<file path="config.mk">
export PLATFORM = ihp-sg13g2
export DESIGN_NAME = hazard_ctrl_flat
export DESIGN_NICKNAME = d
export VERILOG_FILES = /design/src/rtl/hazard_ctrl_if.sv /design/src/rtl/hazard_ctrl.sv /design/src/flat_wrapper.sv
export SDC_FILE = /design/constraint.sdc
export NUM_CORES = 1
export LEC_CHECK = 0
export ABC_CLOCK_PERIOD_IN_PS = 2330
export BUFFER_PORTS_ARGS = -buffer_cell sg13g2_buf_2
export CAP_MARGIN = 20
export CORE_MARGIN = 20
export CORE_UTILIZATION = 36
export DETAILED_ROUTE_END_ITERATION = 12
export GPL_TIMING_DRIVEN = 0
export SLEW_MARGIN = 20
export SYNTH_ARGS = -nofsm -noshare
export SYNTH_HDL_FRONTEND = slang
export SYNTH_SLANG_ARGS = --single-unit
</file>
<file path="constraint.sdc">
create_clock -name clk -period 2.33 [get_ports clk]
set_clock_uncertainty 0.15 [all_clocks]
set_input_delay 0.1165 -clock clk [delete_from_list [all_inputs] [get_ports clk]]
set_output_delay 0.1165 -clock clk [all_outputs]
set_load 0.005 [all_outputs]
</file>
<file path="src/rtl/hazard_ctrl_if.sv">
// Hazard-control bundle between the 5-stage pipeline and hazard_ctrl.
// master: pipeline side (drives stage info, receives controls).
// slave : hazard_ctrl side (receives stage info, drives controls).
// Signals:
//   ID/EX/MEM/WB register ids and write flags, load flag, branch resolution
//   and BTB prediction, data-memory request/ready handshake;
//   pipeline write enables, flushes, PC redirect, forwarding selects and
//   the sticky memory watchdog error.
interface hazard_ctrl_if;
  logic [4:0]  rs1D;
  logic [4:0]  rs2D;
  logic [4:0]  rs1E;
  logic [4:0]  rs2E;
  logic [4:0]  rdE;
  logic        mem_readE;
  logic [31:0] pcE;
  logic        branch_validE;
  logic        actual_takenE;
  logic [31:0] actual_targetE;
  logic        btb_predict_takenE;
  logic [31:0] btb_targetE;
  logic [4:0]  rdM;
  logic        reg_writeM;
  logic [4:0]  rdW;
  logic        reg_writeW;
  logic        mem_reqM;
  logic        mem_readyM;

  logic        pc_write;
  logic        if_id_write;
  logic        id_ex_write;
  logic        ex_mem_write;
  logic        if_id_flush;
  logic        id_ex_flush;
  logic        mem_wb_flush;
  logic        redirect_valid;
  logic [31:0] redirect_pc;
  logic [1:0]  forward_aE;
  logic [1:0]  forward_bE;
  logic        mem_timeout;

  modport master (
    output rs1D, rs2D, rs1E, rs2E, rdE, mem_readE, pcE,
    output branch_validE, actual_takenE, actual_targetE,
    output btb_predict_takenE, btb_targetE,
    output rdM, reg_writeM, rdW, reg_writeW, mem_reqM, mem_readyM,
    input  pc_write, if_id_write, id_ex_write, ex_mem_write,
    input  if_id_flush, id_ex_flush, mem_wb_flush,
    input  redirect_valid, redirect_pc, forward_aE, forward_bE, mem_timeout
  );

  modport slave (
    input  rs1D, rs2D, rs1E, rs2E, rdE, mem_readE, pcE,
    input  branch_validE, actual_takenE, actual_targetE,
    input  btb_predict_takenE, btb_targetE,
    input  rdM, reg_writeM, rdW, reg_writeW, mem_reqM, mem_readyM,
    output pc_write, if_id_write, id_ex_write, ex_mem_write,
    output if_id_flush, id_ex_flush, mem_wb_flush,
    output redirect_valid, redirect_pc, forward_aE, forward_bE, mem_timeout
  );
endinterface

</file>
<file path="src/rtl/hazard_ctrl.sv">
// Pipeline hazard controller for the 5-stage core.
// Produces pipeline-register write enables/flushes, the PC redirect on BTB
// mispredict, EX-stage forwarding selects, and freezes the pipe while a
// data-memory access is outstanding (RUN/MEM_WAIT FSM with watchdog).
// Ports:
//   clk, rst    : clock (rising edge), asynchronous active-high reset
//   hz (slave)  : hazard_ctrl_if bundle, see rtl/hazard_ctrl_if.sv
//   perf_*      : saturating event counters, present only with HAZARD_PERF_EN
// Config macro: HAZARD_PERF_EN adds perf_stall_cycles, perf_flush_count and
// perf_loaduse_count.
module hazard_ctrl #(
  parameter int unsigned MEM_TIMEOUT = 255
) (
  input  logic          clk,
  input  logic          rst,
  hazard_ctrl_if.slave  hz
`ifdef HAZARD_PERF_EN
  ,
  output logic [31:0]   perf_stall_cycles,
  output logic [31:0]   perf_flush_count,
  output logic [31:0]   perf_loaduse_count
`endif
);

  localparam logic [15:0] TimeoutCnt = 16'(MEM_TIMEOUT);

  typedef enum logic {StRun, StMemWait} state_e;

  state_e      state_q;
  logic [15:0] wait_cnt_q;
  logic        timeout_q;

  logic        stall;
  logic        mispredict;
  logic        load_use;
  logic [31:0] pc_plus4;

  assign pc_plus4   = hz.pcE + 32'd4;
  assign stall      = hz.mem_reqM & ~hz.mem_readyM;
  assign mispredict = hz.branch_validE &
                      ((hz.actual_takenE != hz.btb_predict_takenE) |
                       (hz.actual_takenE & hz.btb_predict_takenE &
                        (hz.actual_targetE != hz.btb_targetE)));
  assign load_use   = hz.mem_readE & (hz.rdE != 5'd0) &
                      ((hz.rdE == hz.rs1D) | (hz.rdE == hz.rs2D));

  // The FSM only drives the watchdog; outputs follow the stall term directly.
  always_ff @(posedge clk or posedge rst) begin
    if (rst) begin
      state_q    <= StRun;
      wait_cnt_q <= 16'd0;
      timeout_q  <= 1'b0;
    end else begin
      case (state_q)
        StRun: begin
          if (stall) begin
            state_q    <= StMemWait;
            wait_cnt_q <= 16'd0;
          end
        end
        StMemWait: begin
          if (wait_cnt_q != 16'hFFFF) wait_cnt_q <= wait_cnt_q + 16'd1;
          if (wait_cnt_q + 16'd1 == TimeoutCnt) timeout_q <= 1'b1;
          if (hz.mem_readyM) state_q <= StRun;
        end
        default: state_q <= StRun;
      endcase
    end
  end

  always_comb begin
    hz.pc_write       = 1'b1;
    hz.if_id_write    = 1'b1;
    hz.id_ex_write    = 1'b1;
    hz.ex_mem_write   = 1'b1;
    hz.if_id_flush    = 1'b0;
    hz.id_ex_flush    = 1'b0;
    hz.mem_wb_flush   = 1'b0;
    hz.redirect_valid = 1'b0;
    hz.redirect_pc    = pc_plus4;
    hz.forward_aE     = 2'b00;
    hz.forward_bE     = 2'b00;
    hz.mem_timeout    = timeout_q;

    if (stall) begin
      // EX is frozen, so any mispredict/load-use is re-seen after the stall.
      hz.pc_write     = 1'b0;
      hz.if_id_write  = 1'b0;
      hz.id_ex_write  = 1'b0;
      hz.ex_mem_write = 1'b0;
      hz.mem_wb_flush = 1'b1;
    end else if (mispredict) begin
      hz.redirect_valid = 1'b1;
      hz.redirect_pc    = hz.actual_takenE ? hz.actual_targetE : pc_plus4;
      hz.if_id_flush    = 1'b1;
      hz.id_ex_flush    = 1'b1;
    end else if (load_use) begin
      hz.pc_write    = 1'b0;
      hz.if_id_write = 1'b0;
      hz.id_ex_flush = 1'b1;
    end

    if (hz.reg_writeM && hz.rdM != 5'd0 && hz.rdM == hz.rs1E) begin
      hz.forward_aE = 2'b10;
    end else if (hz.reg_writeW && hz.rdW != 5'd0 && hz.rdW == hz.rs1E) begin
      hz.forward_aE = 2'b01;
    end
    if (hz.reg_writeM && hz.rdM != 5'd0 && hz.rdM == hz.rs2E) begin
      hz.forward_bE = 2'b10;
    end else if (hz.reg_writeW && hz.rdW != 5'd0 && hz.rdW == hz.rs2E) begin
      hz.forward_bE = 2'b01;
    end

    if (rst) begin
      hz.pc_write       = 1'b0;
      hz.if_id_write    = 1'b0;
      hz.id_ex_write    = 1'b0;
      hz.ex_mem_write   = 1'b0;
      hz.if_id_flush    = 1'b0;
      hz.id_ex_flush    = 1'b0;
      hz.mem_wb_flush   = 1'b0;
      hz.redirect_valid = 1'b0;
      hz.redirect_pc    = 32'd0;
      hz.forward_aE     = 2'b00;
      hz.forward_bE     = 2'b00;
      hz.mem_timeout    = 1'b0;
    end
  end

`ifdef HAZARD_PERF_EN
  always_ff @(posedge clk or posedge rst) begin
    if (rst) begin
      perf_stall_cycles  <= 32'd0;
      perf_flush_count   <= 32'd0;
      perf_loaduse_count <= 32'd0;
    end else begin
      if (stall && perf_stall_cycles != 32'hFFFF_FFFF) begin
        perf_stall_cycles <= perf_stall_cycles + 32'd1;
      end
      if (!stall && mispredict && perf_flush_count != 32'hFFFF_FFFF) begin
        perf_flush_count <= perf_flush_count + 32'd1;
      end
      if (!stall && !mispredict && load_use && perf_loaduse_count != 32'hFFFF_FFFF) begin
        perf_loaduse_count <= perf_loaduse_count + 32'd1;
      end
    end
  end
`endif

endmodule
</file>
<file path="src/flat_wrapper.sv">
// flat-port wrapper written by rule: the top's interface ports become plain ports
module hazard_ctrl_flat 
#(
  parameter int unsigned MEM_TIMEOUT = 255
)
  (clk, rst, hz_rs1D, hz_rs2D, hz_rs1E, hz_rs2E, hz_rdE, hz_mem_readE, hz_pcE, hz_branch_validE, hz_actual_takenE, hz_actual_targetE, hz_btb_predict_takenE, hz_btb_targetE, hz_rdM, hz_reg_writeM, hz_rdW, hz_reg_writeW, hz_mem_reqM, hz_mem_readyM, hz_pc_write, hz_if_id_write, hz_id_ex_write, hz_ex_mem_write, hz_if_id_flush, hz_id_ex_flush, hz_mem_wb_flush, hz_redirect_valid, hz_redirect_pc, hz_forward_aE, hz_forward_bE, hz_mem_timeout);
  hazard_ctrl_if hz_i ();
  input  logic clk;
  input  logic rst;
  input wire logic [$bits(hz_i.rs1D)-1:0] hz_rs1D;
  input wire logic [$bits(hz_i.rs2D)-1:0] hz_rs2D;
  input wire logic [$bits(hz_i.rs1E)-1:0] hz_rs1E;
  input wire logic [$bits(hz_i.rs2E)-1:0] hz_rs2E;
  input wire logic [$bits(hz_i.rdE)-1:0] hz_rdE;
  input wire logic [$bits(hz_i.mem_readE)-1:0] hz_mem_readE;
  input wire logic [$bits(hz_i.pcE)-1:0] hz_pcE;
  input wire logic [$bits(hz_i.branch_validE)-1:0] hz_branch_validE;
  input wire logic [$bits(hz_i.actual_takenE)-1:0] hz_actual_takenE;
  input wire logic [$bits(hz_i.actual_targetE)-1:0] hz_actual_targetE;
  input wire logic [$bits(hz_i.btb_predict_takenE)-1:0] hz_btb_predict_takenE;
  input wire logic [$bits(hz_i.btb_targetE)-1:0] hz_btb_targetE;
  input wire logic [$bits(hz_i.rdM)-1:0] hz_rdM;
  input wire logic [$bits(hz_i.reg_writeM)-1:0] hz_reg_writeM;
  input wire logic [$bits(hz_i.rdW)-1:0] hz_rdW;
  input wire logic [$bits(hz_i.reg_writeW)-1:0] hz_reg_writeW;
  input wire logic [$bits(hz_i.mem_reqM)-1:0] hz_mem_reqM;
  input wire logic [$bits(hz_i.mem_readyM)-1:0] hz_mem_readyM;
  output wire logic [$bits(hz_i.pc_write)-1:0] hz_pc_write;
  output wire logic [$bits(hz_i.if_id_write)-1:0] hz_if_id_write;
  output wire logic [$bits(hz_i.id_ex_write)-1:0] hz_id_ex_write;
  output wire logic [$bits(hz_i.ex_mem_write)-1:0] hz_ex_mem_write;
  output wire logic [$bits(hz_i.if_id_flush)-1:0] hz_if_id_flush;
  output wire logic [$bits(hz_i.id_ex_flush)-1:0] hz_id_ex_flush;
  output wire logic [$bits(hz_i.mem_wb_flush)-1:0] hz_mem_wb_flush;
  output wire logic [$bits(hz_i.redirect_valid)-1:0] hz_redirect_valid;
  output wire logic [$bits(hz_i.redirect_pc)-1:0] hz_redirect_pc;
  output wire logic [$bits(hz_i.forward_aE)-1:0] hz_forward_aE;
  output wire logic [$bits(hz_i.forward_bE)-1:0] hz_forward_bE;
  output wire logic [$bits(hz_i.mem_timeout)-1:0] hz_mem_timeout;
  assign hz_i.rs1D = hz_rs1D;
  assign hz_i.rs2D = hz_rs2D;
  assign hz_i.rs1E = hz_rs1E;
  assign hz_i.rs2E = hz_rs2E;
  assign hz_i.rdE = hz_rdE;
  assign hz_i.mem_readE = hz_mem_readE;
  assign hz_i.pcE = hz_pcE;
  assign hz_i.branch_validE = hz_branch_validE;
  assign hz_i.actual_takenE = hz_actual_takenE;
  assign hz_i.actual_targetE = hz_actual_targetE;
  assign hz_i.btb_predict_takenE = hz_btb_predict_takenE;
  assign hz_i.btb_targetE = hz_btb_targetE;
  assign hz_i.rdM = hz_rdM;
  assign hz_i.reg_writeM = hz_reg_writeM;
  assign hz_i.rdW = hz_rdW;
  assign hz_i.reg_writeW = hz_reg_writeW;
  assign hz_i.mem_reqM = hz_mem_reqM;
  assign hz_i.mem_readyM = hz_mem_readyM;
  assign hz_pc_write = hz_i.pc_write;
  assign hz_if_id_write = hz_i.if_id_write;
  assign hz_id_ex_write = hz_i.id_ex_write;
  assign hz_ex_mem_write = hz_i.ex_mem_write;
  assign hz_if_id_flush = hz_i.if_id_flush;
  assign hz_id_ex_flush = hz_i.id_ex_flush;
  assign hz_mem_wb_flush = hz_i.mem_wb_flush;
  assign hz_redirect_valid = hz_i.redirect_valid;
  assign hz_redirect_pc = hz_i.redirect_pc;
  assign hz_forward_aE = hz_i.forward_aE;
  assign hz_forward_bE = hz_i.forward_bE;
  assign hz_mem_timeout = hz_i.mem_timeout;
  hazard_ctrl #(.MEM_TIMEOUT(MEM_TIMEOUT)) u_core (.clk(clk), .rst(rst), .hz(hz_i));
endmodule
</file>
<file path="ihp-sg13g2_excerpts/config.mk">
# From ihp-sg13g2/config.mk (excerpt)
# A value set with ?= is a default, which the design's own settings replace.
export DONT_USE_CELLS += \
sg13g2_lgcp_1 \
sg13g2_sighold \
sg13g2_slgcp_1 \
sg13g2_dfrbp_2
export CORE_MARGIN ?= 17.5
export PLACE_DENSITY ?= 0.65
export MIN_ROUTING_LAYER    ?= Metal2
export MAX_ROUTING_LAYER    ?= Metal5
</file>
<file path="ihp-sg13g2_excerpts/tech.lef">
# From ihp-sg13g2/lef/sg13g2_tech.lef (excerpt)
LAYER Metal2
  TYPE ROUTING ;
  DIRECTION VERTICAL ;
  PITCH 0.48 ;
  WIDTH 0.20 ;
END Metal2
LAYER Metal3
  TYPE ROUTING ;
  DIRECTION HORIZONTAL ;
  PITCH 0.42 ;
  WIDTH 0.20 ;
END Metal3
LAYER Metal4
  TYPE ROUTING ;
  DIRECTION VERTICAL ;
  PITCH 0.48 ;
  WIDTH 0.20 ;
END Metal4
LAYER Metal5
  TYPE ROUTING ;
  DIRECTION HORIZONTAL ;
  PITCH 0.42 ;
  WIDTH 0.20 ;
END Metal5
# From ihp-sg13g2/lef/sg13g2_stdcell.lef (excerpt)
SITE CoreSite
  CLASS CORE ;
  SIZE 0.48 BY 3.78 ;
END CoreSite
</file>
<file path="ihp-sg13g2_excerpts/setRC.tcl">
# From ihp-sg13g2/setRC.tcl (excerpt)
# Resistance in kohm and capacitance in pF, per um of wire. Final timing uses extracted values instead.
set_layer_rc -layer Metal2 -resistance 2.53519E-03 -capacitance 1.69121E-04
set_layer_rc -layer Metal3 -resistance 1.54329E-03 -capacitance 1.82832E-04
set_layer_rc -layer Metal4 -resistance 6.31424E-04 -capacitance 1.66454E-04
set_layer_rc -layer Metal5 -resistance 6.84051E-04 -capacitance 8.57431E-05
set_wire_rc -signal -resistance 2.07259E-03 -capacitance 1.73072E-04
set_wire_rc -clock -resistance 2.48603E-03 -capacitance 1.44812E-04
</file>
<file path="ihp-sg13g2_excerpts/cells.lib">
/* Parts of the Liberty data used for synthesis and timing (excerpt, values as in the source).
   Cells: for some kinds of gate, the type with the most total area after synthesis (run 1). Some
   cells of the worst setup path after synthesis (run 1) are included. Some of that path's arcs have
   their delay table, with only the index points near the path's slews and loads. Further tables are
   examples, with their first few index points only. Other cells, attributes and tables are omitted.
   */
/* ihp-sg13g2/lib/sg13g2_stdcell_typ_1p20V_25C.lib */
library (sg13g2_stdcell_typ_1p20V_25C) {
  delay_model : table_lookup;
  capacitive_load_unit (1,pf);
  leakage_power_unit : "1pW";
  time_unit : "1ns";
  voltage_unit : "1V";
  input_threshold_pct_fall : 50;
  input_threshold_pct_rise : 50;
  nom_temperature : 25;
  nom_voltage : 1.2;
  output_threshold_pct_fall : 50;
  output_threshold_pct_rise : 50;
  slew_lower_threshold_pct_fall : 20;
  slew_lower_threshold_pct_rise : 20;
  slew_upper_threshold_pct_fall : 80;
  slew_upper_threshold_pct_rise : 80;
  operating_conditions (sg13g2_stdcell_typ_1p20V_25C) {
    process : 1;
    temperature : 25;
    voltage : 1.2;
  }
  power_lut_template (POWER_7x7ds1) {
    variable_1 : input_transition_time;
    variable_2 : total_output_net_capacitance;
  }
  lu_table_template (TIMING_DELAY_7x7ds1) {
    variable_1 : input_net_transition;
    variable_2 : total_output_net_capacitance;
  }
  cell (sg13g2_and2_1) {
    area : 9.072;
    pin (X) {
      direction : "output";
      function : "(A*B)";
      timing () {
        related_pin : "A";
        timing_sense : positive_unate;
        timing_type : combinational;
        cell_rise (TIMING_DELAY_7x7ds1) {
          index_1 ("0.3294, 0.6408");
          index_2 ("0.001, 0.0234");
          values ( \
            "0.149466, 0.222967", \
            "0.189275, 0.270038" \
          );
        }
      }
    }
    pin (A) {
      direction : "input";
      capacitance : 0.00254256;
      rise_capacitance : 0.00254437;
      fall_capacitance : 0.00254074;
    }
    pin (B) {
      direction : "input";
      capacitance : 0.00253612;
      rise_capacitance : 0.0025895;
      fall_capacitance : 0.00248274;
    }
  }
  cell (sg13g2_buf_1) {
    area : 7.2576;
    pin (X) {
      direction : "output";
      function : "A";
      timing () {
        related_pin : "A";
        timing_sense : positive_unate;
        timing_type : combinational;
        cell_rise (TIMING_DELAY_7x7ds1) {
          index_1 ("0.0186, 0.0966, 0.174");
          index_2 ("0.001, 0.0234, 0.039");
          values ( \
            "0.0497009, 0.115315, 0.158891", \
            "0.0829743, 0.149228, 0.192875", \
            "0.103788, 0.170779, 0.214343" \
          );
        }
      }
    }
    pin (A) {
      direction : "input";
      capacitance : 0.00226339;
      rise_capacitance : 0.00229273;
      fall_capacitance : 0.00223405;
    }
  }
  cell (sg13g2_dfrbpq_1) {
    area : 48.9888;
    cell_leakage_power : 510.516;
    pin (Q) {
      direction : "output";
      function : "IQ";
    }
    pin (CLK) {
      direction : "input";
      capacitance : 0.00276968;
      rise_capacitance : 0.00296935;
      fall_capacitance : 0.00253673;
    }
    pin (D) {
      direction : "input";
      capacitance : 0.00141962;
      rise_capacitance : 0.00140953;
      fall_capacitance : 0.00142972;
    }
    pin (RESET_B) {
      direction : "input";
      capacitance : 0.00508666;
      rise_capacitance : 0.00509659;
      fall_capacitance : 0.00507838;
    }
    ff (IQ,IQN) {
      clear : "RESET_B'";
      clocked_on : "CLK";
      next_state : "D";
    }
  }
  cell (sg13g2_inv_1) {
    area : 5.4432;
    pin (Y) {
      direction : "output";
      function : "!(A)";
      timing () {
        related_pin : "A";
        timing_sense : negative_unate;
        timing_type : combinational;
        cell_rise (TIMING_DELAY_7x7ds1) {
          index_1 ("0.0186, 0.0966, 0.174");
          index_2 ("0.0648, 0.108");
          values ( \
            "0.199515, 0.318905", \
            "0.243951, 0.363448", \
            "0.285953, 0.405855" \
          );
        }
      }
    }
    pin (A) {
      direction : "input";
      capacitance : 0.00286745;
      rise_capacitance : 0.0029192;
      fall_capacitance : 0.00281571;
    }
  }
  cell (sg13g2_nand2b_1) {
    area : 9.072;
    pin (Y) {
      direction : "output";
      function : "!(!A_N*B)";
      timing () {
        related_pin : "A_N";
        timing_sense : positive_unate;
        timing_type : combinational;
        cell_rise (TIMING_DELAY_7x7ds1) {
          index_1 ("0.174, 0.3294");
          index_2 ("0.001, 0.0234");
          values ( \
            "0.106475, 0.173123", \
            "0.136113, 0.205001" \
          );
        }
      }
    }
    pin (A_N) {
      direction : "input";
      capacitance : 0.00224218;
      rise_capacitance : 0.0022721;
      fall_capacitance : 0.00221226;
    }
    pin (B) {
      direction : "input";
      capacitance : 0.00302537;
      rise_capacitance : 0.00314371;
      fall_capacitance : 0.00290704;
    }
  }
  cell (sg13g2_nor3_1) {
    area : 9.072;
    cell_leakage_power : 95.0841;
    pin (Y) {
      direction : "output";
      function : "!(A+B+C)";
      timing () {
        related_pin : "C";
        timing_sense : negative_unate;
        timing_type : combinational;
        cell_rise (TIMING_DELAY_7x7ds1) {
          index_1 ("0.0186, 0.0966");
          index_2 ("0.001, 0.0234");
          values ( \
            "0.05497, 0.255903", \
            "0.079928, 0.28532" \
          );
        }
      }
    }
    pin (A) {
      direction : "input";
      capacitance : 0.00301098;
      rise_capacitance : 0.00297013;
      fall_capacitance : 0.00305182;
    }
    pin (B) {
      direction : "input";
      capacitance : 0.00302226;
      rise_capacitance : 0.00301265;
      fall_capacitance : 0.00303188;
    }
    pin (C) {
      direction : "input";
      capacitance : 0.00289876;
      rise_capacitance : 0.00297618;
      fall_capacitance : 0.00282134;
    }
  }
  cell (sg13g2_xor2_1) {
    area : 14.5152;
    cell_leakage_power : 184.817;
    pin (X) {
      direction : "output";
      function : "(A^B)";
      internal_power () {
        related_pin : "B";
        rise_power (POWER_7x7ds1) {
          index_1 ("0.0186, 0.0966, 0.174");
          index_2 ("0.001, 0.0234, 0.039");
          values ( \
            "0.00742155, 0.00698425, 0.00675817", \
            "0.00669373, 0.00663575, 0.00648968", \
            "0.00653117, 0.00655329, 0.00644609" \
          );
        }
      }
    }
    pin (A) {
      direction : "input";
      capacitance : 0.00574527;
      rise_capacitance : 0.00581365;
      fall_capacitance : 0.00567688;
    }
    pin (B) {
      direction : "input";
      capacitance : 0.00513561;
      rise_capacitance : 0.00521677;
      fall_capacitance : 0.00505445;
    }
  }
}
</file>
Yosys cells after proc, flatten, opt, wreduce, memory -nomap -nowiden
Index checks and enable logic that the tools add are counted.
{"block": "totals", "regBits": 18, "latch_bits": 0, "mem_bits_rw": 0, "romBits": 0, "in_bits": 141, "output_inout_bits": 45, "mem_count": 0}
{"block": "op_classes", "addsub": 2, "n_mul": 0, "div": 0, "magnitude_cmp": 0, "eq_ne": 12, "n_shift": 0, "muxes": 31, "bitwise_logic": 10, "n_reduce_logical": 11}
{"op": "32-bit two-way mux", "n": 4}
{"op": "32-bit by 3-bit adder with 32-bit output, second input constant", "n": 1}
{"op": "16-bit two-way mux", "n": 2}
{"op": "32-bit != test", "n": 1}
{"op": "16-bit one-hot mux with 2 select lines", "n": 1}
{"op": "5-bit equality test", "n": 6}
{"op": "1-bit two-way mux", "n": 19}
{"op": "16-bit by 1-bit adder with 16-bit output, second input constant", "n": 1}
{"op": "16-bit by 8-bit equality test with 1-bit output, second input constant", "n": 1}
{"op": "16-bit != test, second input constant", "n": 1}
{"op": "5-bit nonzero test", "n": 3}
{"op": "2-bit two-way mux", "n": 4}
{"op": "1-bit AND", "n": 6}
{"op": "1-bit logical AND", "n": 6}
{"op": "2-bit AND reduction", "n": 2}
{"op": "2-bit by 1-bit != test with 1-bit output, second input constant", "n": 1}
{"op": "2-bit != test, second input constant", "n": 1}
{"op": "1-bit inverter", "n": 2}
{"op": "1-bit OR", "n": 2}
{"op": "1-bit one-hot mux with 2 select lines", "n": 1}
{"op": "1-bit != test", "n": 1}

Depth between registers and ports, before layout
Gate-level depths: netlist (run 1).
{"block": "logic_depth", "ltp_word": 7, "ltp_mapped": 9}

Worst setup path after synthesis (run 1)
No wires, ideal clock.
{"block": "synth_timing", "path_kind": "input to output", "startpoint": "input port rst", "endpoint": "output port hz_pc_write", "t_arrival_ps": 1257, "required_ps": 2064, "setup_slack_ps": 806, "cell_stages": 8, "path_buffers": 3, "cell_sequence": "buf_1 -> inv_1 -> and2_1 -> buf_1 -> o21ai_1 -> nor3_1 -> nand2b_1 -> buf_1"}
{"block": "synth_via", "elab_chain_cells": 1}
{"item": "start, declared", "line_no": "flat_wrapper.sv:9", "text": "input logic rst;"}
{"item": "1-bit two-way mux"}
{"item": "end, declared", "line_no": "flat_wrapper.sv:28", "text": "output wire logic [$bits(hz_i.pc_write)-1:0] hz_pc_write;"}
Every way passes these cells.

Worst setup path in the final report (run 1)
{"block": "layout_timing", "startpoint": "input port hz_actual_targetE[20]", "endpoint": "output port hz_redirect_pc[19]"}
{"block": "layout_via", "elab_chain_cells": 7}
{"item": "start, declared", "line_no": "flat_wrapper.sv:19", "text": "input wire logic [$bits(hz_i.actual_targetE)-1:0] hz_actual_targetE;"}
{"item": "32-bit != test", "line_no": "hazard_ctrl.sv:43", "text": "(hz.actual_targetE != hz.btb_targetE)));"}
{"item": "1-bit AND", "line_no": "hazard_ctrl.sv:42", "text": "(hz.actual_takenE & hz.btb_predict_takenE &"}
{"item": "1-bit OR", "line_no": "hazard_ctrl.sv:41", "text": "((hz.actual_takenE != hz.btb_predict_takenE) |"}
{"item": "1-bit AND", "line_no": "hazard_ctrl.sv:40", "text": "assign mispredict = hz.branch_validE &"}
{"item": "32-bit two-way mux", "line_no": "hazard_ctrl.sv:92", "text": "end else if (mispredict) begin"}
{"item": "32-bit two-way mux", "line_no": "hazard_ctrl.sv:85", "text": "if (stall) begin"}
{"item": "32-bit two-way mux", "line_no": "hazard_ctrl.sv:114", "text": "if (rst) begin"}
{"item": "end, declared", "line_no": "flat_wrapper.sv:36", "text": "output wire logic [$bits(hz_i.redirect_pc)-1:0] hz_redirect_pc;"}
Every way passes these cells.

Use of the excerpt's cells after synthesis (run 1)
{"cell": "xor2_1", "n": 63, "area_um2": 914.5}
{"cell": "dfrbpq_1", "n": 18, "area_um2": 881.8}
{"cell": "nor3_1", "n": 50, "area_um2": 453.6}
{"cell": "buf_1", "n": 28, "area_um2": 203.2}
{"cell": "inv_1", "n": 16, "area_um2": 87.1}
{"cell": "and2_1", "n": 6, "area_um2": 54.4}
{"cell": "nand2b_1", "n": 6, "area_um2": 54.4}
{"cell": "types not in the excerpt (24)", "n": 241, "area_um2": 2665.4}
{"cell": "all cells", "n": 428, "area_um2": 5314.4}

Worst setup path after synthesis (run 1), arc by arc
No wires, ideal clock.
{"block": "synth_launch", "path_kind": "input to output", "port_arrival_ns": 0.1165}
{"cell": "buf_1", "pins": "A -> X", "edge_in_out": "fall -> fall", "input_slew_ns": 0.0000, "fanout": 10, "load_cap_pF": 0.0268, "arc_delay_ns": 0.1074, "t_out_ns": 0.2239}
{"cell": "inv_1", "pins": "A -> Y", "edge_in_out": "fall -> rise", "input_slew_ns": 0.0899, "fanout": 22, "load_cap_pF": 0.1025, "arc_delay_ns": 0.3444, "t_out_ns": 0.5683}
{"cell": "and2_1", "pins": "A -> X", "edge_in_out": "rise -> rise", "input_slew_ns": 0.4185, "fanout": 1, "load_cap_pF": 0.0023, "arc_delay_ns": 0.1652, "t_out_ns": 0.7335}
{"cell": "buf_1", "pins": "A -> X", "edge_in_out": "rise -> rise", "input_slew_ns": 0.0381, "fanout": 5, "load_cap_pF": 0.0164, "arc_delay_ns": 0.1034, "t_out_ns": 0.8369}
{"cell": "o21ai_1", "pins": "B1 -> Y", "edge_in_out": "rise -> fall", "input_slew_ns": 0.0764, "fanout": 1, "load_cap_pF": 0.0028, "arc_delay_ns": 0.0548, "t_out_ns": 0.8917}
{"cell": "nor3_1", "pins": "C -> Y", "edge_in_out": "fall -> rise", "input_slew_ns": 0.0399, "fanout": 4, "load_cap_pF": 0.0123, "arc_delay_ns": 0.1634, "t_out_ns": 1.0551}
{"cell": "nand2b_1", "pins": "A_N -> Y", "edge_in_out": "rise -> rise", "input_slew_ns": 0.1916, "fanout": 2, "load_cap_pF": 0.0073, "arc_delay_ns": 0.1286, "t_out_ns": 1.1837}
{"cell": "buf_1", "pins": "A -> X", "edge_in_out": "rise -> rise", "input_slew_ns": 0.0475, "fanout": 1, "load_cap_pF": 0.0050, "arc_delay_ns": 0.0738, "t_out_ns": 1.2575}
{"block": "synth_path_end", "t_arrival_ns": 1.2575, "required_ns": 2.0635, "setup_slack_ns": 0.8060}

==> out/metrics.cfg, run 1 <==
[floorplanning]
die_h_um=162
fp.dieArea_mm2=0.0261
pin_count=186
start_util_pct=37.5
taps=0
die_w_um=162
rows=31
coreArea_mm2=0.0142

[synth]
syn-num-nets=569
synth_warnings=1
synth_seq_cells=18
yosysUniqueCellTypes=31
synth_cells=428
yosys-top-cells-area=xor2_1 (17%), dfrbpq_1 (17%), nor3_1 (8.5%), xnor2_1 (7.9%), a21oi_1 (5.5%)
synth_top_area_cell=xor2_1
syn_area_per_cell_um2=12.4
synth_top_area_share_pct=17.2
ys_seq_area_share_pct=16.6
syn_area_mm2=0.00531

[power]
p_sw_share_pct=27.2
p_per_area_mw_per_mm2=138
ir_drop_uv=1730
pwr-share-comb_pct=38.0
internal-power_mw=0.724
p_clk_share_pct=15.6
seqPwrFrac_pct=46.4
p_sw_mw=0.271
p_leak_nw=470
power.total_mw=0.996

[sta]
max_freq_ghz=0.480
rsz0062_at_grt=false
drv_fanout=0
fin_crit_ns=2.09
setup_violations=0
setup_slack_ns=0.245
hold_viol=0
hold_slack_ns=0.133
finalCritPeriodShare_pct=89.5
slew_viol_final=0
relSlewSlack_pct=84.8
tightest_slew_ns=0.382
setup_tns_ns=0

[flow_run]
drv_cap=0

[grt]
grt_pass1_vias=3810
grt_pass1_wl_um=26600
grt_max_degree=9
antenna_found_initial=0
grt-ovfl-total=0
grtUsageTotal_pct=9.07

[layout]
diodes=0
syn2layout_area_growth_pct=36.2
nFillCells=868
fin_nets=781
drive_gt1_share_pct=30.8
final_core_util_pct=51.0

[min_path]
holdCritPathClass=flip-flop to flip-flop

[cts]
cts_tree=built
clock_sinks=18
clock_latency_ns=0.19
cts_buffers=5
clock_path_buffers=2
postCtsSetupRepairBufs=0
path_clk_slew_ns=0.04
root_buffer=buf_4
cts_max_level=2

[placed_design]
dp_slack_ns=0.221
io_buffers=183
post-dp-hpwl_um=16100
gp_congestion=0.631

[detailed_routing]
ant_nets=0
vias=3809
drt_iter0_drc=242
drc=0
drtPass1Iterations=5
wirelength_um=18200
vias_per_cell=5.95
wl_per_cell_um=28.4

[status]
outcome=completed

[setup_path]
worstSetupEndpointType=primary output
rrSetupSlack_ns=0.71
start_kind=input pin
crit_fanout=8
cp_data_required_time_ns=2.06
worstPathArrival_ns=1.82
worstSetupPathType=input pin to primary output

==> through the flow <==
step | cells | area [um2]
finish | 640 | 7240
global placement | 611 | 6970
global route | 640 | 7240
CTS | 640 | 7240
detailed placement | 631 | 7120
floorplan | 428 | 5310
==> cell usage after synthesis, drive strengths merged <==
cell type and instances:
xor2 63, nor3 51, buf 33, a21oi 32
xnor2 29, nand3 27, nor2 22, nor4 19
dfrbpq 18, nand2 18, inv 16, nand4 14
o21ai 13, mux2 12, nor2b 12, and3 9
and4 9, and2 6, nand2b 6, or4 6
a21o 4, or3 4, a221oi 2, or2 2
nand3b 1
==> timing repair <==
action | CTS | global route
endpoints found under the setup margin | 0 | 0
hold buffers | 2 | 0
resized for setup | 0 | 0
hold endpoints to repair | 1 | 0
==> sequential cells by signal, summed over array words and instances (netlist names) <==
name / cells
u_core.timeout_q: 1
u_core.state_q: 1
u_core.wait_cnt_q: 16
==> worst max-delay path, cell delays in order <==
cell and delay, ns:
buf_2 0.07, xor2_1 0.10, nor4_1 0.18, nand4_1 0.26
nor4_2 0.40, nor2_2 0.13, buf_8 0.11, buf_1 0.17
mux2_1 0.18, buf_2 0.09
==> area by class of cell <==
type / count / area, um2 / area share [%]
flip-flops and latches: 18 / 882 / 12.2
inverters: 16 / 87.1 / 1.20
clock inverters: 2 / 10.9 / 0.150
multi-input cells: 361 / 4050 / 56.0
plain buffers: 33 / 292 / 4.04
repair buffers: 205 / 1840 / 25.4
clock buffers: 5 / 72.6 / 1.00
==> layer usage <==
metal   vias to the layer above  routed length, um  GRT usage (%)
Metal2                     1757               8670           21.4
Metal3                      106               8850           15.3
Metal4                        7                523         0.0524
Metal1                     1939                  -              -
Metal5                        -                129          0.244
==> cells by family after synthesis <==
group	Yosys count	synth area share, %
mux	12	4.13
simple gates	206	37.8
xor+xnor	92	25.1
buf+inv	49	7.14
flops	18	16.6
compound gates	51	9.18
==> final timing paths <==
check                                             end  depth (start not counted)                   from
worst max-delay path               hz_redirect_pc[19]                         10  hz_actual_targetE[20]
worst min-delay path                 u_core.timeout_q                          1       u_core.timeout_q
worst max register to register   u_core.wait_cnt_q[2]                          9   u_core.wait_cnt_q[0]
worst min register to register       u_core.timeout_q                          1       u_core.timeout_q
max in group asynchronous       u_core.wait_cnt_q[12]                          5                    rst
min in group asynchronous       u_core.wait_cnt_q[15]                          4                    rst
==> placed cells by master, fill, tap and decap left out, types with 3 or more instances in the layout <==
| cell | netlist | final |
|---|---|---|
| nor2b_1 | 12 | 12 |
| nand2b_1 | 6 | 6 |
| xor2_1 | 63 | 63 |
| nand2_1 | 18 | 18 |
| or3_1 | 4 | 4 |
| mux2_1 | 11 | 11 |
| nor3_1 | 50 | 50 |
| a21o_1 | 4 | 4 |
| xnor2_1 | 29 | 29 |
| and4_1 | 9 | 9 |
| dfrbpq_1 | 18 | 18 |
| buf_1 | 28 | 48 |
| nand3_1 | 27 | 27 |
| or4_1 | 6 | 6 |
| and3_1 | 9 | 9 |
| and2_1 | 6 | 6 |
| inv_1 | 16 | 18 |
| buf_4 | 0 | 5 |
| o21ai_1 | 13 | 13 |
| nor4_1 | 18 | 18 |
| buf_2 | 2 | 185 |
| nand4_1 | 14 | 14 |
| a21oi_1 | 32 | 32 |
| buf_8 | 3 | 3 |
| nor2_1 | 21 | 21 |
==> power groups by stage <==
stage | Combinational, mW | Sequential (mW) | Clock (mW)
4_1_cts | 0.376 | 0.462 | 0.160
5_1_grt | 0.410 | 0.463 | 0.177
6_report | 0.378 | 0.462 | 0.156
3_5_place_dp | 0.371 | 0.467 | 0
3_3_place_gp | 0.358 | 0.466 | 0
2_1_floorplan | 0.178 | 0.464 | 0
(Power assumes the default switching activity.)
==> inputs of run 2 (changes only) <==
ABC_AREA = 1   (was unset)
PLACE_DENSITY = 0.66   (was unset)
==> out/metrics.cfg, run 2 <==
[sta]
relSlewSlack_pct=89.7  ; +5.0 points
tightest_slew_ns=0.257  ; -0.125 ns
setup_violations=5  ; +5
slew_viol_final=0  ; unchanged
fin_crit_ns=2.39  ; +0.302 ns
hold_viol=0  ; unchanged
finalCritPeriodShare_pct=102  ; +13 points
setup_slack_ns=-0.0568  ; -0.302 ns
rsz0062_at_grt=true
max_freq_ghz=0.419  ; -13%
drv_fanout=0  ; unchanged

[setup_path]
rr_worst_depth=23  ; +14
start_kind=input pin
crit_start=hz_pcE[2]
rrSetupSlack_ns=0.20  ; -0.51 ns
worstPathArrival_ns=2.12  ; +0.30 ns
critical_path.endpoint=hz_redirect_pc[29]
worstSetupEndpointType=primary output
timing.rr.end=u_core.wait_cnt_q[4]
rr_startpoint=u_core.wait_cnt_q[1]
crit_fanout=3  ; -5
worstSetupPathType=input pin to primary output
cp_data_required_time_ns=2.06  ; about the same

[grt]
grt_pass1_vias=4037  ; +6.0%
antenna_found_initial=0  ; unchanged
grt-ovfl-total=0  ; unchanged
grt_pass1_wl_um=26800  ; +0.81%
grtUsageTotal_pct=9.98  ; +0.91 points
grt_max_degree=9  ; unchanged

[layout]
largest_registers=u_core.wait_cnt_q x16, u_core.state_q x1, u_core.timeout_q x1
largest_register=u_core.wait_cnt_q
final_cell_mix=buf_2 (192), buf_1 (65), inv_1 (64), o21ai_1 (52), a21oi_1 (38)
drive_gt1_share_pct=35.5  ; +4.7 points
diodes=0  ; unchanged
nFillCells=773  ; -11%
fin_nets=839  ; +7.4%
largest_reg_flops=16  ; unchanged
syn2layout_area_growth_pct=53.9
final_common_cell=buf_2

[status]
violations=setup timing
outcome=finished with violations

[floorplanning]
die_h_um=156  ; -3.7%
fp.dieArea_mm2=0.0242  ; -7.3%
taps=0  ; unchanged
pin_count=186  ; unchanged
rows=29  ; -6.5%
coreArea_mm2=0.0126  ; -11%
start_util_pct=38.0  ; +0.54 points
die_w_um=156  ; -3.7%

[min_path]
holdCritPathClass=flip-flop to flip-flop

[synth]
synth_warnings=1  ; unchanged
synth_top_area_share_pct=18.4  ; +1.2 points
synth_seq_cells=18  ; unchanged
synth.most_common_cell=inv_1
syn-num-nets=580  ; +1.9%
ys_seq_area_share_pct=18.4  ; +1.8 points
synth_top_area_cell=dfrbpq_1
syn_area_per_cell_um2=10.9  ; -12%
syn_area_mm2=0.00480  ; -9.6%
yosysUniqueCellTypes=26  ; -16%
ys_top_cells_by_count=inv_1 (65), o21ai_1 (52), a21oi_1 (42), nand2_1 (42), nor2_1 (35)
synthFlopType=dfrbpq_1
yosys-top-cells-area=dfrbpq_1 (18%), xnor2_1 (10%), o21ai_1 (9.8%), xor2_1 (8.8%), a21oi_1 (7.9%)
synth_cells=439  ; +2.6%

[placed_design]
io_buffers=184  ; +0.55%
dp_slack_ns=-0.546  ; -0.768 ns
gp_congestion=0.645  ; +2.2%
post-dp-hpwl_um=15100  ; -6.4%

[detailed_routing]
drtPass1Iterations=4  ; -1
vias=3928  ; +3.1%
wl_per_cell_um=26.2  ; -7.8%
drt_iter0_drc=299  ; +24%
ant_nets=0  ; unchanged
vias_per_cell=5.63  ; -5.4%
wirelength_um=18300  ; +0.56%
drc=0  ; unchanged

[cts]
cts_buffers=5  ; unchanged
clock_latency_ns=0.18  ; about the same
path_clk_slew_ns=0.04  ; about the same
cts_tree=built
cts_max_level=2  ; unchanged
clock_path_buffers=2  ; unchanged
root_buffer=buf_4
clock_sinks=18  ; unchanged

[power]
ir_drop_uv=3300  ; +91%
power.total_mw=0.991  ; -0.57%
p_per_area_mw_per_mm2=134  ; -2.7%
p_leak_nw=361  ; -23%

[flow_run]
drv_cap=0  ; unchanged

run 2: cell types whose count changed after synthesis, sizes merged, moves of 17 or more:
cell,delta
o21ai,+39
nor3,-34
inv,+50
xor2,-34
nand2,+26
buf,-17
run 2: per-stage QoR:
step	hold slack, ns	cell area (um2)	utilization, %	TNS (ns)	cells
global route	0.166	7390	58.5	-1.59	698
finish	0.146	7390	58.5	-0.185	698
detailed placement	0.0899	6590	52.2	-12.82	639
global placement	0.0866	6470	51.2	-7.16	623
floorplan	0.0192	4800	-	0	439
CTS	0.145	7180	56.8	-0.0234	695
run 2: critical path: stages:
cell	delay, ns
buf_16	0.05
nand2_2	0.06
nor3_2	0.11
nand4_1	0.15
buf_1	0.11
nor3_2	0.10
nand4_1	0.19
nor3_2	0.13
nand4_1	0.11
buf_2	0.12
nor3_2	0.12
buf_2	0.11
nand4_1	0.10
buf_2	0.12
nor3_2	0.12
nand3_1	0.11
nand2_1	0.06
a21oi_2	0.05
buf_2	0.09
run 2: cell type report:
class / instances / area (um2) / area share, %
Buffer: 16 / 138 / 1.87
Clock buffer: 5 / 72.6 / 0.982
Clock inverter: 2 / 10.9 / 0.147
Inverter: 66 / 370 / 5.01
Multi-Input combinational cell: 339 / 3580 / 48.4
Sequential cell: 18 / 885 / 12.0
Timing Repair Buffer: 252 / 2340 / 31.6
run 2: kinds of logic after synthesis:
group	Yosys count	synth area share, %
AOI/OAI and AO/OA	109	21.8
xor gates and xnor gates	63	19.0
buffers and inverters	82	10.1
DFF	18	18.4
and+or+nand+nor	167	30.8
run 2: what timing repair did:
| action | in CTS | in global routing |
|---|---|---|
| endpoints found under the hold margin | 1 | 0 |
| setup endpoints to repair | 39 | 40 |
| resized for setup | 24 | 34 |
| setup buffers | 49 | 14 |
| pin swaps | 14 | 25 |
| hold buffers | 2 | 0 |
run 2: how the worst min path moves through the flow:
stage	from	to	slack [ns]	cells after the start
3_5_place_dp	hz_mem_readyM	u_core.state_q	0.09	2
3_3_place_gp	hz_mem_readyM	u_core.state_q	0.09	2
2_1_floorplan	hz_mem_readyM	u_core.state_q	0.02	1
5_1_grt	u_core.wait_cnt_q[10]	u_core.wait_cnt_q[10]	0.17	2
4_1_cts	u_core.wait_cnt_q[10]	u_core.wait_cnt_q[10]	0.15	2
6_report	u_core.timeout_q	u_core.timeout_q	0.15	2
run 2: per-layer routing:
metal	wire length, um	up-vias	GRT usage (%)
Metal5	0	-	0
Metal2	8500	1798	23.2
Metal4	1110	0	0.593
Metal1	-	1984	-
Metal3	8670	146	16.9
run 2: report_power, final:
group	switching (mW)	internal (mW)
Clock	0.0704	0.0813
Sequential	0.00658	0.452
Combinational	0.194	0.186
